**src/rtl/fir_arb_pkg.sv**
```systemverilog
// Shared types and defaults for the FIR packet arbiter.
//   arb_state_t     : one-hot arbiter state encoding
//   ABORT_WORD_DFLT : default data of the synthetic terminating beat
package fir_arb_pkg;

    typedef enum logic [3:0] {
        IDLE  = 4'b0001,
        GRANT = 4'b0010,
        ABORT = 4'b0100,
        FLUSH = 4'b1000
    } arb_state_t;

    localparam logic [15:0] ABORT_WORD_DFLT = 16'hDEAD;

endpackage

```
**src/rtl/fir_pkt_arbiter_rr_pick.sv**
```systemverilog
// Combinational round-robin priority encoder.
//   req     : request vector, one bit per source
//   last    : index granted most recently; search starts just after it
//   gnt_idx : first requesting index after last, wrapping modulo NUM_CH
//   gnt_vld : high when any request is present
module rr_pick #(
    parameter int NUM_CH = 4,
    parameter int CW     = $clog2(NUM_CH)
) (
    input  logic [NUM_CH-1:0] req,
    input  logic [CW-1:0]     last,
    output logic [CW-1:0]     gnt_idx,
    output logic              gnt_vld
);

    logic [CW-1:0] idx;

    // Scan from the farthest offset down to the nearest so that the
    // closest requester after last is the one left standing.
    always_comb begin
        gnt_idx = '0;
        gnt_vld = 1'b0;
        idx     = '0;
        for (int k = NUM_CH; k >= 1; k--) begin
            idx = CW'((int'(last) + k) % NUM_CH);
            if (req[idx]) begin
                gnt_idx = idx;
                gnt_vld = 1'b1;
            end
        end
    end

endmodule

```
**src/rtl/fir_pkt_arbiter.sv**
```systemverilog
// Packet-level round-robin arbiter sharing one FIR filter between NUM_CH
// Avalon-ST sources. A granted packet passes through unchanged with no
// added latency; a stalled source is cut off by a watchdog, terminated
// with a synthetic eop beat carrying ABORT_WORD, and then drained.
//   clk, reset                       : clock, async active-high reset
//   in_valid/in_ready/in_sop/in_eop  : per-source Avalon-ST sinks
//   in_data                          : source i at [i*DATA_WIDTH +: DATA_WIDTH]
//   out_valid/out_ready/out_sop/out_eop/out_data : stream toward the FIR
//   out_channel                      : granted source, valid with out_valid
//   busy                             : arbiter not idle
//   timeout_err                      : pulse when the watchdog fires
//   drop_err                         : pulse when a stray beat is discarded
module fir_pkt_arbiter
    import fir_arb_pkg::*;
#(
    parameter int NUM_CH     = 4,
    parameter int DATA_WIDTH = 16,
    parameter int TIMEOUT    = 1024,
    parameter logic [DATA_WIDTH-1:0] ABORT_WORD = DATA_WIDTH'(ABORT_WORD_DFLT),
    localparam int CW        = $clog2(NUM_CH)
) (
    input  logic                         clk,
    input  logic                         reset,
    input  logic [NUM_CH-1:0]            in_valid,
    output logic [NUM_CH-1:0]            in_ready,
    input  logic [NUM_CH-1:0]            in_sop,
    input  logic [NUM_CH-1:0]            in_eop,
    input  logic [NUM_CH*DATA_WIDTH-1:0] in_data,
    output logic                         out_valid,
    output logic                         out_sop,
    output logic                         out_eop,
    output logic [DATA_WIDTH-1:0]        out_data,
    input  logic                         out_ready,
    output logic [CW-1:0]                out_channel,
    output logic                         busy,
    output logic                         timeout_err,
    output logic                         drop_err
);

    localparam int            WW      = $clog2(TIMEOUT + 1);
    localparam logic [WW-1:0] WD_LAST = WW'(TIMEOUT - 1);
    localparam logic [CW-1:0] LAST_CH = CW'(NUM_CH - 1);

    arb_state_t    state_q, state_d;
    logic [CW-1:0] grant_q, grant_d;
    logic [CW-1:0] last_q, last_d;
    logic [WW-1:0] wd_q, wd_d;

    logic [DATA_WIDTH-1:0] lane [NUM_CH];
    logic [DATA_WIDTH-1:0] g_data;
    logic                  g_valid, g_sop, g_eop;
    logic [CW-1:0]         req_idx, stray_idx;
    logic                  req_vld, stray_vld;
    logic [WW-1:0]         wd_inc;
    logic                  wd_last;

    for (genvar i = 0; i < NUM_CH; i++) begin : g_lane
        assign lane[i] = in_data[i*DATA_WIDTH +: DATA_WIDTH];
    end

    assign g_data  = lane[grant_q];
    assign g_valid = in_valid[grant_q];
    assign g_sop   = in_sop[grant_q];
    assign g_eop   = in_eop[grant_q];

    rr_pick #(.NUM_CH(NUM_CH), .CW(CW)) u_req_pick (
        .req     (in_valid & in_sop),
        .last    (last_q),
        .gnt_idx (req_idx),
        .gnt_vld (req_vld)
    );

    // Stray beats are discarded lowest index first: fixing last at the top
    // index makes the search start at 0.
    rr_pick #(.NUM_CH(NUM_CH), .CW(CW)) u_stray_pick (
        .req     (in_valid & ~in_sop),
        .last    (LAST_CH),
        .gnt_idx (stray_idx),
        .gnt_vld (stray_vld)
    );

    // Saturating watchdog increment.
    assign wd_inc  = (wd_q == '1) ? wd_q : wd_q + WW'(1);
    assign wd_last = (wd_q == WD_LAST);

    always_ff @(posedge clk or posedge reset) begin
        if (reset) begin
            state_q <= IDLE;
            grant_q <= '0;
            last_q  <= LAST_CH;
            wd_q    <= '0;
        end else begin
            state_q <= state_d;
            grant_q <= grant_d;
            last_q  <= last_d;
            wd_q    <= wd_d;
        end
    end

    always_comb begin
        state_d     = state_q;
        grant_d     = grant_q;
        last_d      = last_q;
        wd_d        = wd_q;
        in_ready    = '0;
        out_valid   = 1'b0;
        out_sop     = 1'b0;
        out_eop     = 1'b0;
        out_data    = '0;
        out_channel = '0;
        timeout_err = 1'b0;
        drop_err    = 1'b0;

        unique case (state_q)
            IDLE: begin
                if (stray_vld) begin
                    in_ready[stray_idx] = 1'b1;
                    drop_err            = 1'b1;
                end
                if (req_vld) begin
                    grant_d = req_idx;
                    wd_d    = '0;
                    state_d = GRANT;
                end
            end
            GRANT: begin
                out_valid         = g_valid;
                out_sop           = g_sop;
                out_eop           = g_eop;
                out_data          = g_data;
                out_channel       = grant_q;
                in_ready[grant_q] = out_ready;
                if (g_valid && out_ready) begin
                    wd_d = '0;
                    if (g_eop) begin
                        state_d = IDLE;
                        last_d  = grant_q;
                    end
                end else if (wd_last) begin
                    timeout_err = 1'b1;
                    state_d     = ABORT;
                end else begin
                    wd_d = wd_inc;
                end
            end
            ABORT: begin
                out_valid   = 1'b1;
                out_eop     = 1'b1;
                out_data    = ABORT_WORD;
                out_channel = grant_q;
                if (out_ready) begin
                    wd_d    = '0;
                    state_d = FLUSH;
                end
            end
            FLUSH: begin
                // Swallow the rest of the aborted packet, bounded in time in
                // case the source never delivers its eop.
                in_ready[grant_q] = 1'b1;
                if ((g_valid && g_eop) || wd_last) begin
                    state_d = IDLE;
                    last_d  = grant_q;
                end else begin
                    wd_d = wd_inc;
                end
            end
            default: state_d = IDLE;
        endcase

        busy = (state_q != IDLE);

        // Outputs read as zero for the whole time reset is held, including
        // the cycle in which it is first asserted.
        if (reset) begin
            in_ready    = '0;
            out_valid   = 1'b0;
            out_sop     = 1'b0;
            out_eop     = 1'b0;
            out_data    = '0;
            out_channel = '0;
            busy        = 1'b0;
            timeout_err = 1'b0;
            drop_err    = 1'b0;
        end
    end

endmodule

```
**config.mk**
```make
export PLATFORM = asap7
export DESIGN_NAME = fir_pkt_arbiter
export DESIGN_NICKNAME = d
export VERILOG_FILES = /design/src/rtl/fir_arb_pkg.sv /design/src/rtl/fir_pkt_arbiter_rr_pick.sv /design/src/rtl/fir_pkt_arbiter.sv
export SDC_FILE = /design/constraint.sdc
export NUM_CORES = 1
export LEC_CHECK = 0
export BUFFER_PORTS_ARGS = -buffer_cell BUFx3_ASAP7_75t_R
export CAP_MARGIN = 10
export CORE_AREA = 1 1 9.3 9.5
export CORNER = BC
export DETAILED_ROUTE_END_ITERATION = 10
export DIE_AREA = 0 0 10.3 10.5
export GPL_TIMING_DRIVEN = 0
export PLACE_DENSITY = 0.85
export SKIP_CTS_REPAIR_TIMING = 1
export SYNTH_ARGS = -nofsm -noshare
export SYNTH_HDL_FRONTEND = slang
export SYNTH_HIERARCHICAL = 1
export SYNTH_MINIMUM_KEEP_SIZE = 0
export SYNTH_SLANG_ARGS = --single-unit
export TNS_END_PERCENT = 5
```
**constraint.sdc**
```tcl
# times in ps, capacitances in fF
create_clock -name clk -period 270 [get_ports clk]
set_input_delay 40.5 -clock clk [delete_from_list [all_inputs] [get_ports clk]]
set_output_delay 40.5 -clock clk [all_outputs]
set_load 2 [all_outputs]
```
* After elaboration in Yosys (flattened, before gate mapping)
Cells that the tools add are included.
** Operators by class
- $add $sub $neg :: 5
- $lt $le $gt $ge :: 9
- Eq/ne operators :: 16
- Muxes and demuxes :: 76
- Bitwise operators :: 5
- Reductions and logical operators :: 12
** Operator list (count)
- $mux W11 :: 6
- $mux W16 :: 3
- $pmux W11 S4 :: 1
- $bmux W16 S2 :: 1
- $mux W4 :: 8
- $pmux W16 S2 :: 1
- $mux W1 :: 29
- $mux W2 :: 13
- $lt A2 B3 Y1 const B :: 6
- $pmux W4 S4 :: 1
- $bmux W1 S2 :: 7
- $and A4 B4 Y4 :: 3
- $ne A2 B2 Y1 const B :: 6
- $pmux W4 S3 :: 1
- $add A11 B1 Y11 const B :: 1
- $eq A11 B10 Y1 const B :: 1
- $eq A11 B11 Y1 const B :: 1
- $reduce_and A5 Y1 :: 2
- $ne A3 B3 Y1 const B :: 3
- $add A2 B1 Y2 const B :: 2
- $add A2 B2 Y2 const B :: 2
- $demux W1 S2 :: 2
- $eq A4 B1 Y1 const B :: 1
- $eq A4 B2 Y1 const B :: 1
- other kinds (16) :: 21
** Word-level totals
- Register bits :: 19
- Input bits :: 79
- Logic and storage cells :: 127

* Depth between registers and ports, before layout
Gate-level depths: netlist of run 1.
- Word-level depth :: 13
- Depth in mapped cells :: 9

* Modules after synthesis
The synthesis of run 1 kept the hierarchy.
** Modules (own cells, without submodules)
- fir_pkt_arbiter :: instances 1, cells each 271, area an instance 31.143 sq um
- rr_pick :: instances 2, cells each 16, area an instance 1.312 sq um

* Least setup slack after synthesis of run 1
OpenSTA, ideal clock, no wires.
- Path type :: reg-to-reg
- From :: register wd_q[4]
- To :: register wd_q[3]
- Arrival time :: 233.5 ps
- Slack :: 20.8 ps
- Cell stages (with the launch flop) :: 8
- Buffers on the path :: 1
- Clock period less this slack :: 249.2 ps
- Path through :: DFFASRHQNx1 -> OR4x1 -> OR4x2 -> OR4x1 -> OA211x2 -> BUFx6f -> OA211x2 -> OAI22x1
** Between the ends
- Cells in the longest elaborated chain, start to end :: 5
** RTL lines
- from (decl) :: RTL line fir_pkt_arbiter.sv:47 : logic [WW-1:0] wd_q, wd_d;
- from (signal assigned) :: RTL line fir_pkt_arbiter.sv:96 : wd_q <= wd_d;
- $eq A11 B11 Y1 :: RTL line fir_pkt_arbiter.sv:83 : assign wd_inc = (wd_q == '1) ? wd_q : wd_q + WW'(1);
- $mux W11 :: RTL line fir_pkt_arbiter.sv:83
- $mux W11 :: RTL line fir_pkt_arbiter.sv:139 : end else if (wd_last) begin
- $mux W11 :: RTL line fir_pkt_arbiter.sv:133 : if (g_valid && out_ready) begin
- $pmux W11 S4 :: RTL line fir_pkt_arbiter.sv:114 : unique case (state_q)
Parallel ways exist; a longest one is shown, timed or not. The select of a mux whose other input is x is not followed.
A chain may end at the register's enable or synchronous reset.

* Worst setup path in the final report of run 1
- From :: register state_q[0]
- To :: output port in_ready[1]
** Between the ends
- Cells in the longest elaborated chain, start to end :: 3
** RTL lines
- from (decl) :: RTL line fir_pkt_arbiter.sv:44 : arb_state_t state_q, state_d;
- from (signal assigned) :: RTL line fir_pkt_arbiter.sv:93 : state_q <= state_d;
- $eq A4 B4 Y1, or another cell as far along :: RTL line fir_pkt_arbiter.sv:114
- $pmux W4 S3 (*) :: RTL line fir_pkt_arbiter.sv:114
- $mux W4 (*) :: RTL line fir_pkt_arbiter.sv:174 : if (reset) begin
- to (decl) :: RTL line fir_pkt_arbiter.sv:25 : output logic [NUM_CH-1:0] in_ready,
Mark *: on every way between the ends. The rest lies on a longest branch, timed or not.

==> results of run 1 <==
worst min path at each step:
stage	to	slack, ps	depth (start not counted)
after floorplan	wd_q[9]$_DFFE_PP0P_	40	1
after global placement	wd_q[9]$_DFFE_PP0P_	41	1
after detailed placement	wd_q[9]$_DFFE_PP0P_	41	1
after CTS	state_q[2]$_DFFE_PP0P_	25	3
after global routing	state_q[2]$_DFFE_PP0P_	25	3
final	state_q[2]$_DFFE_PP0P_	25	3
flip-flops by register name, summed over array words and instances, names as in the netlist:
register	count
last_q	2
state_q	4
grant_q	2
wd_q	11
kinds of logic after synthesis:
logic type / count (synthesis) / share of synthesized area
AOI/OAI and AO/OA: 120 / 0.409
and+or+nand+nor: 104 / 0.283
buffers and inverters: 59 / 0.0928
DFF: 19 / 0.213
other: 1 / 0.00130
final cells by class:
type / count / share of cell area
tap: 62 / 0.0388
inverter: 45 / 0.0422
sequential: 19 / 0.154
clock buffer: 4 / 0.00625
buffer: 14 / 0.0260
multi-input combinational: 224 / 0.502
timing repair buffer: 110 / 0.206
tie: 26 / 0.0244
per-stage QoR:
stage	setup WS, ps	utilization	power, W
final	5.18	0.674	0.000923
after floorplan	20.8	-	0.000720
after detailed placement	4.62	0.664	0.000852
after global placement	5.25	0.664	0.000845
after global routing	-0.822	0.674	0.000956
after CTS	-8.83	0.669	0.000904
per-layer routing:
layer,share of wire,GRT usage,vias to the layer above
M1,-,-,1350
M5,0.057,0.0234,0
M4,0.13,0.0276,55
M6,0,0,0
M3,0.45,0.193,276
M7,0,0,-
M2,0.36,0.234,1750
layout by cell type (no fill, tap or decap):
| cell | netlist | final |
|---|---|---|
| BUFx3 | 0 | 113 |
| INVx1 | 45 | 45 |
| AND2x2 | 41 | 41 |
| AO21x1 | 32 | 32 |
| TIEHIx1 | 1 | 26 |
| OA21x2 | 21 | 21 |
| DFFASRHQNx1 | 19 | 19 |
| OA211x2 | 16 | 16 |
| BUFx2 | 12 | 13 |
| NAND2x1 | 13 | 13 |
| AO22x1 | 12 | 12 |
| AO221x1 | 12 | 12 |
| OR3x1 | 10 | 10 |
| OR2x2 | 8 | 8 |
| AND3x1 | 8 | 8 |
| NOR2x1 | 7 | 7 |
| AO32x1 | 7 | 7 |
| AOI21x1 | 7 | 7 |
| OR4x1 | 6 | 6 |
| OAI22x1 | 4 | 4 |
| OR4x2 | 3 | 3 |
| AND4x1 | 3 | 3 |
| OA22x2 | 3 | 3 |
| AOI211x1 | 2 | 2 |
| AND4x2 | 2 | 2 |
| BUFx6f | 2 | 2 |
| NAND3x1 | 2 | 2 |
| AOI221x1 | 1 | 1 |
| OAI21x1 | 1 | 1 |
| AO33x2 | 1 | 1 |
| OA31x2 | 1 | 1 |
| OR3x4 | 1 | 1 |
tightest hold or removal path, stage by stage:
cell	delay, ps
BUFx3	12
INVx1	6
AO22x1	14
power by group:
| part | switching (W) | leakage [nW] | internal (W) |
|---|---|---|---|
| Combinational | 0.000358 | 26.5 | 0.000377 |
| Clock | 0.0000319 | 0.174 | 0.0000198 |
| Sequential | 0.0000243 | 2.02 | 0.000111 |
| Total | 0.000415 | 28.7 | 0.000508 |
==> impl_metrics.py, run 1 <==
metrics = {
    "timing": {
        "min_period_ps": 265,
        "holdWs_ps": 24.9,
        "worst_pin_slew_ps": 162,
        "timing.fmax_ghz": 3.78,
        "max_slew_margin": 0.493,
        "tns_ps": 0,
        "skew_ps": 2.48,
        "drv_slew": 0,
        "finalSetupViolations": 0,
        "finalHoldViolations": 0,
        "post-route-period-util": 0.981,
    },
    "grt": {
        "grt_overflow": 0,
        "grt_start_max_net_pins": 28,
        "grt_pass1_vias": 3218,
        "grt_pass1_wl_um": 1440,
        "grt_use_total": 0.0986,
    },
    "placement": {
        "gp_congestion": 0.544,
        "dpl.hpwl_um": 751,
        "place_inst": 496,
        "dpl_cell_area_um2": 45.9,
        "io_buffer_count": 106,
    },
    "hold_path": {
        "hp-start": "out_ready",
        "hp-class": "in2reg",
    },
    "layout": {
        "final-seq-area_um2": 7.20,
        "fillers": 410,
        "finalNetCount": 522,
        "area_growth_pct": 38.1,
        "multiInputGateArea_um2": 23.4,
        "final_cell_count_no_fill": 504,
        "design_area_um2": 46.6,
        "drive_gt1_frac": 0.509,
        "antenna_cells": 0,
    },
    "floorplan": {
        "num_rows": 31,
        "core-area_um2": 69.2,
        "die_area_um2": 108,
        "initial_core_util": 0.488,
        "dieHeight_um": 10.5,
        "die_w_um": 10.3,
        "ios": 107,
    },
    "route": {
        "vias": 3431,
        "wl_m4_um": 117,
        "drt-initial-drc-count": 44,
        "drtAntennaViolNets": 0,
        "postRouteWirelength_um": 914,
        "routedWlPerCell_um": 1.81,
        "drc": 0,
        "dr_wl_m3_um": 413,
        "routed_via_density": 6.81,
        "dr.pass1.iters": 4,
        "drt-m2-wl_um": 330,
    },
    "synth": {
        "syn_area_per_cell_um2": 0.111,
        "yosys.area.top_type": "DFFASRHQNx1",
        "synth_area_leaders": "DFFASRHQNx1, AND2x2, AO21x1",
        "seq_area_frac_synth": 0.213,
        "ys_warn_count": 34,
        "synthTopCellsByCount": "INVx1, AND2x2, AO21x1, OA21x2, DFFASRHQNx1",
        "dominantRegCellSynth": "DFFASRHQNx1",
        "netlist_area_um2": 33.8,
        "synth.distinct_cells": 31,
        "synth_async_sr_flop_share": 1.00,
        "yosys.area.top_type_share": 0.213,
        "synth_most_common_cell": "INVx1",
        "synthCells": 303,
        "synth-seq-cells": 19,
    },
    "critical_path": {
        "cp-start-kind": "flip-flop",
        "path_depth": 7,
        "endpoint_kind": "output port",
        "critPathKind": "reg2out",
        "r2r_end": "wd_q[4]$_DFFE_PP0P_",
        "r2r_cells": 7,
        "r2r-start": "wd_q[4]$_DFFE_PP0P_",
        "r2r_setup_slack_ps": 6,
        "crit_start": "state_q[0]$_DFFE_PP1P_",
        "crit_family": "simple AND/OR/NAND/NOR gates",
        "cp_slowest_cell": "DFFASRHQNx1",
        "cp.required_ps": 230,
        "critPathMaxFanout": 9,
        "cpMostUsedCell": "AND2x2",
        "path_cells": "INVx1, AND4x1, BUFx2, AND2x2, AO32x1, AND2x2, BUFx3",
        "cp-endpoint": "in_ready[1]",
        "cpPeakStageDelay_ps": 54,
        "worstPathArrival_ps": 224,
        "path_buf_inv": 3,
    },
    "power": {
        "p_leak_nw": 28.7,
        "power_density_nw_per_um2": 19800,
        "max-vdd-ir-drop_uv": 4900,
    },
    "run": {
        "cap_viol_max_count": 0,
    },
    "clock_tree": {
        "htreeDepth": 1,
        "cts_buffers": 3,
        "path_clk_slew_ps": 23,
        "cts_tree": "built",
        "cts.sinks": 19,
        "clock_path_buffers": 2,
        "worstSkewPairLatency_ps": 33,
        "cts_root_buf": "BUFx2",
    },
    "outcome": {
        "status": "complete, no violations",
    },
}
No activity file was read; power rests on OpenSTA's default activity.
==> run 2: changes to the inputs <==
--- a/config.mk
+++ b/config.mk
@@ -7,13 +7,16 @@
 export LEC_CHECK = 0
 export BUFFER_PORTS_ARGS = -buffer_cell BUFx3_ASAP7_75t_R
 export CAP_MARGIN = 10
-export CORE_AREA = 1 1 9.3 9.5
+export CELL_PAD_IN_SITES_DETAIL_PLACEMENT = 1
+export CELL_PAD_IN_SITES_GLOBAL_PLACEMENT = 2
+export CORE_AREA = 1 1 11.9 12.1
 export CORNER = BC
 export DETAILED_ROUTE_END_ITERATION = 10
-export DIE_AREA = 0 0 10.3 10.5
+export DIE_AREA = 0 0 12.9 13.1
 export GPL_TIMING_DRIVEN = 0
-export PLACE_DENSITY = 0.85
+export PLACE_DENSITY = 0.8
 export SKIP_CTS_REPAIR_TIMING = 1
+export SLEW_MARGIN = 20
 export SYNTH_ARGS = -nofsm -noshare
 export SYNTH_HDL_FRONTEND = slang
 export SYNTH_HIERARCHICAL = 1
==> run 2 against run 1 <==
  * First-iteration DRC count up 23%
  * Via count down 0.61%
  * Clock power rose by 25%
  * Largest power group unchanged
  * Cell count increased by 4.0%
  * Sequential share of layout area is 0.32 points lower
  * Routed wire length rose by 16%
  * Die area rose by 56%
  * Final area rose by 2.1%
  * Sequential power is essentially flat
  * Maximum frequency rose by 0.27%
==> impl_metrics.py, run 2 (synthesis gave the netlist of run 1 again) <==
metrics = {
    "critical_path": {
        "r2r-start": "wd_q[3]$_DFFE_PP0P_",
        "worstPathArrival_ps": 224,
        "cpPeakStageDelay_ps": 55,
        "r2r_cells": 7,
        "r2r_end": "wd_q[5]$_DFFE_PP0P_",
        "cp-start-kind": "flip-flop",
        "path_cells": "BUFx6f, BUFx4f, AND2x2, AO21x1, OR2x2, OA211x2, BUFx3",
        "critPathMaxFanout": 10,
        "cp.required_ps": 230,
        "endpoint_kind": "output port",
        "critPathKind": "reg2out",
        "r2r_setup_slack_ps": 7,
        "cp_slowest_cell": "DFFASRHQNx1",
        "crit_start": "grant_q[0]$_DFFE_PP0P_",
    },
    "power": {
        "max-vdd-ir-drop_uv": 5510,
        "p_leak_nw": 29.2,
        "power_density_nw_per_um2": 20200,
    },
    "floorplan": {
        "dieHeight_um": 13.1,
        "die_w_um": 12.9,
        "num_rows": 40,
        "die_area_um2": 169,
        "initial_core_util": 0.288,
        "core-area_um2": 117,
        "ios": 107,
    },
    "layout": {
        "final-seq-area_um2": 7.20,
        "finalNetCount": 524,
        "mostFrequentLayoutCells": "BUFx3, INVx1, AND2x2, AO21x1, TIEHIx1",
        "antenna_cells": 0,
        "largest_reg_flops": 11,
        "multiInputGateArea_um2": 23.4,
        "largest_registers": "wd_q (11), state_q (4)",
        "final_core_util": 0.406,
        "layout_commonest_cell": "BUFx3",
        "top_register": "wd_q",
        "area_growth_pct": 41.0,
        "fillers": 826,
        "drive_gt1_frac": 0.516,
        "final_cell_count_no_fill": 524,
        "design_area_um2": 47.6,
    },
    "hold_path": {
        "hp-start": "out_ready",
        "hold_path_depth": 3,
        "hp-class": "in2reg",
        "min_to": "state_q[2]$_DFFE_PP0P_",
    },
    "clock_tree": {
        "cts_buffers": 3,
        "cts.sinks": 19,
        "cts_root_buf": "BUFx4",
        "clock_path_buffers": 2,
        "htreeDepth": 1,
        "worstSkewPairLatency_ps": 39,
        "cts_tree": "built",
        "path_clk_slew_ps": 16,
    },
    "grt": {
        "grt_overflow": 0,
        "grt_use_total": 0.0731,
        "grt_pass1_vias": 3299,
        "grt_pass1_wl_um": 1610,
        "grt_start_max_net_pins": 28,
    },
    "placement": {
        "gp_congestion": 0.538,
        "dpl_cell_area_um2": 46.5,
        "preCtsSetupSlack_ps": -1.67,
        "io_buffer_count": 106,
        "dpl.hpwl_um": 884,
        "place_inst": 514,
    },
    "route": {
        "drtAntennaViolNets": 0,
        "drc": 0,
        "dr.pass1.iters": 4,
        "wl_m4_um": 98,
        "routedWlPerCell_um": 2.02,
        "routed_via_density": 6.51,
        "drt-m2-wl_um": 429,
        "vias": 3410,
        "dr_wl_m3_um": 465,
        "postRouteWirelength_um": 1060,
        "drt-initial-drc-count": 54,
    },
    "timing": {
        "max_slew_margin": 0.480,
        "finalHoldViolations": 0,
        "worst_pin_slew_ps": 166,
        "rsz0062_at_grt": "yes",
        "worst_slack_ps": 5.90,
        "min_period_ps": 264,
        "tns_ps": 0,
        "post-route-period-util": 0.978,
        "timing.fmax_ghz": 3.79,
        "drv_slew": 0,
        "finalSetupViolations": 0,
        "skew_ps": 2.22,
    },
    "outcome": {
        "status": "complete, no violations",
    },
    "run": {
        "cap_viol_max_count": 0,
    },
}
## run 2: area by class of cell
class / instances / area share
repair buffers: 112 / 0.206
flip-flops and latches: 19 / 0.151
tie cells: 26 / 0.0239
well taps: 80 / 0.0490
plain buffers: 14 / 0.0291
inverters: 45 / 0.0416
clock buffers: 4 / 0.00796
multi-input cells: 224 / 0.491
## run 2: metal layers
metal	part of all wire	GRT usage
M7	0	0
M2	0.40	0.178
M4	0.092	0.0211
M5	0.062	0.0206
M3	0.44	0.138
M6	0	0
## run 2: stage by stage
| stage | power [W] | hold WS [ps] |
|---|---|---|
| 2_1_floorplan | 0.000720 | 39.7 |
| 3_3_place_gp | 0.000862 | 41.4 |
| 3_5_place_dp | 0.000867 | 42.0 |
| 4_1_cts | 0.000932 | 21.3 |
| 5_1_grt | 0.00101 | 22.5 |
| 6_report | 0.000964 | 21.3 |
## run 2: worst max-delay path by stage
stage	endpoint	cells past startpoint
final	out_data[13]	7
after global routing	timeout_err	5
after CTS	out_data[5]	7
after detailed placement	wd_q[5]$_DFFE_PP0P_	9
after floorplan	wd_q[3]$_DFFE_PP0P_	7
after global placement	wd_q[4]$_DFFE_PP0P_	9
## run 2: critical path, delay by kind of cell, from the launching register on
family          cells  cell delay, ps
flops               1              55
simple gates        2              32
buf+inv             3              56
compound gates      2              39
## run 2: power by group
part	total, W	switching [W]	internal [W]
Sequential	0.000138	0.0000260	0.000112
Combinational	0.000762	0.000368	0.000393
Clock	0.0000645	0.0000330	0.0000315
Total	0.000964	0.000427	0.000536
==> run 3: changes to the inputs <==
--- a/config.mk
+++ b/config.mk
@@ -13,7 +13,7 @@
 export CORNER = BC
 export DETAILED_ROUTE_END_ITERATION = 10
 export DIE_AREA = 0 0 12.9 13.1
-export GPL_TIMING_DRIVEN = 0
+export GPL_TIMING_DRIVEN = 1
 export PLACE_DENSITY = 0.8
 export SKIP_CTS_REPAIR_TIMING = 1
 export SLEW_MARGIN = 20
==> run 3 against run 2 <==
  * Register-to-register slack better by 13 ps
  * Die area unchanged
  * Sequential share of layout area up 0.14 points
  * Non-clock buffer count down 4
  * Power down 3.9%
  * Global-route usage up 0.064 points
  * Clock skew down 0.63 ps
  * Via count about the same
  * Critical endpoint is now timeout_err
==> impl_metrics.py, run 3 (synthesis gave the netlist of run 1 again) <==
metrics = {
    "route": {
        "vias": 3413,
        "postRouteWirelength_um": 1050,
        "routed.top_layer": "M5",
        "drt-m2-wl_um": 417,
        "drc": 0,
        "drtAntennaViolNets": 0,
        "dr.pass1.iters": 4,
        "wl_m4_um": 92,
        "routed_via_density": 6.56,
        "routedWlPerCell_um": 2.01,
        "dr_wl_m3_um": 474,
        "drt-initial-drc-count": 100,
    },
    "layout": {
        "finalNetCount": 520,
        "drive_gt1_frac": 0.511,
        "antenna_cells": 0,
        "final_cell_count_no_fill": 520,
        "largest_registers": "wd_q (11), state_q (4)",
        "area_growth_pct": 39.7,
        "mostFrequentLayoutCells": "BUFx3, INVx1, AND2x2, AO21x1, TIEHIx1",
        "largest_reg_flops": 11,
        "top_register": "wd_q",
        "layout_commonest_cell": "BUFx3",
    },
    "timing": {
        "worst_pin_slew_ps": 54.5,
        "min_period_ps": 266,
        "skew_ps": 1.59,
        "post-route-period-util": 0.984,
        "holdWs_ps": 23.8,
        "max_slew_margin": 0.830,
        "drv_slew": 0,
        "rsz0062_at_grt": "yes",
        "timing.fmax_ghz": 3.76,
        "finalSetupViolations": 0,
        "finalHoldViolations": 0,
    },
    "critical_path": {
        "worstPathArrival_ps": 225,
        "cpPeakStageDelay_ps": 52,
        "critPathKind": "reg2out",
        "crit_family": "simple AND/OR/NAND/NOR gates",
        "r2r_setup_slack_ps": 20,
        "cp-start-kind": "flip-flop",
        "path_buf_inv": 3,
        "path_cells": "OR4x1, OR4x2, BUFx3, INVx1, AND3x1, BUFx3",
        "cpMostUsedCell": "BUFx3",
        "cp_slowest_cell": "DFFASRHQNx1",
        "critPathMaxFanout": 6,
        "cp.required_ps": 230,
        "endpoint_kind": "output port",
    },
    "clock_tree": {
        "worstSkewPairLatency_ps": 38,
        "cts.sinks": 19,
        "htreeDepth": 1,
        "path_clk_slew_ps": 16,
        "cts_buffers": 3,
        "clock_path_buffers": 2,
        "cts_root_buf": "BUFx4",
        "cts_tree": "built",
    },
    "grt": {
        "grt_start_max_net_pins": 21,
        "grt_pass1_wl_um": 1620,
        "grt_use_total": 0.0737,
        "grt_pass1_vias": 3361,
        "grt_overflow": 0,
    },
    "hold_path": {
        "hp-class": "in2reg",
    },
    "run": {
        "cap_viol_max_count": 0,
    },
    "floorplan": {
        "core-area_um2": 117,
        "die_area_um2": 169,
        "num_rows": 40,
        "die_w_um": 12.9,
        "ios": 107,
        "initial_core_util": 0.288,
        "dieHeight_um": 13.1,
    },
    "power": {
        "power_density_nw_per_um2": 19600,
        "max-vdd-ir-drop_uv": 4730,
        "p_leak_nw": 29.2,
    },
    "placement": {
        "io_buffer_count": 106,
        "gp_congestion": 0.579,
        "place_inst": 516,
        "dpl.hpwl_um": 881,
    },
    "outcome": {
        "status": "complete, no violations",
    },
}
-- run 3: per-layer routing --
metal  up-vias  global-route usage
M5           0              0.0164
M6           0                   0
M2        1802               0.179
M1        1346                   -
M4          62              0.0185
M3         203               0.145
M7           -                   0
-- run 3: area by class of cell --
| cell class | count | area (um^2) |
|---|---|---|
| Inverter | 45 | 1.98 |
| Multi-Input combinational cell | 224 | 23.4 |
| Timing Repair Buffer | 122 | 10.7 |
| Tap cell | 80 | 2.33 |
| Tie cell | 26 | 1.14 |
| Fill cell | 838 | 70.1 |
| Clock buffer | 4 | 0.379 |
| Sequential cell | 19 | 7.20 |
-- run 3: report_power, final --
| part | internal (W) | switching, W | total (W) |
|---|---|---|---|
| registers | 0.000112 | 0.0000208 | 0.000132 |
| clock network | 0.0000315 | 0.0000334 | 0.0000649 |
| logic | 0.000365 | 0.000364 | 0.000729 |
| total | 0.000508 | 0.000419 | 0.000926 |
-- run 3: worst min-delay path: cells and delay by family --
kind	cells	cell delay [ps]
buf+inv	2	20
compound gates	1	14
-- run 3: per-stage QoR --
stage          setup WS (ps)  setup TNS, ps  utilization  power (W)  area, um^2
2_1_floorplan           20.8              0            -   0.000720        34.9
3_3_place_gp            24.3              0        0.399   0.000861        46.8
3_5_place_dp            20.0              0        0.399   0.000866        46.8
4_1_cts                -1.85          -10.2        0.402   0.000931        47.1
5_1_grt                -2.36          -2.36        0.402   0.000971        47.2
6_report                4.33              0        0.402   0.000926        47.2
-- run 3: worst paths after layout --
path / cells after the start / endpoint / startpoint
max in group asynchronous: 3 / last_q[1]$_DFFE_PP1P_ / reset
hold reg to reg: 1 / wd_q[9]$_DFFE_PP0P_ / wd_q[9]$_DFFE_PP0P_
hold / removal: 3 / state_q[2]$_DFFE_PP0P_ / out_ready
setup / recovery: 6 / timeout_err / wd_q[5]$_DFFE_PP0P_
setup reg to reg: 6 / wd_q[2]$_DFFE_PP0P_ / wd_q[5]$_DFFE_PP0P_
min in group asynchronous: 3 / state_q[2]$_DFFE_PP0P_ / reset
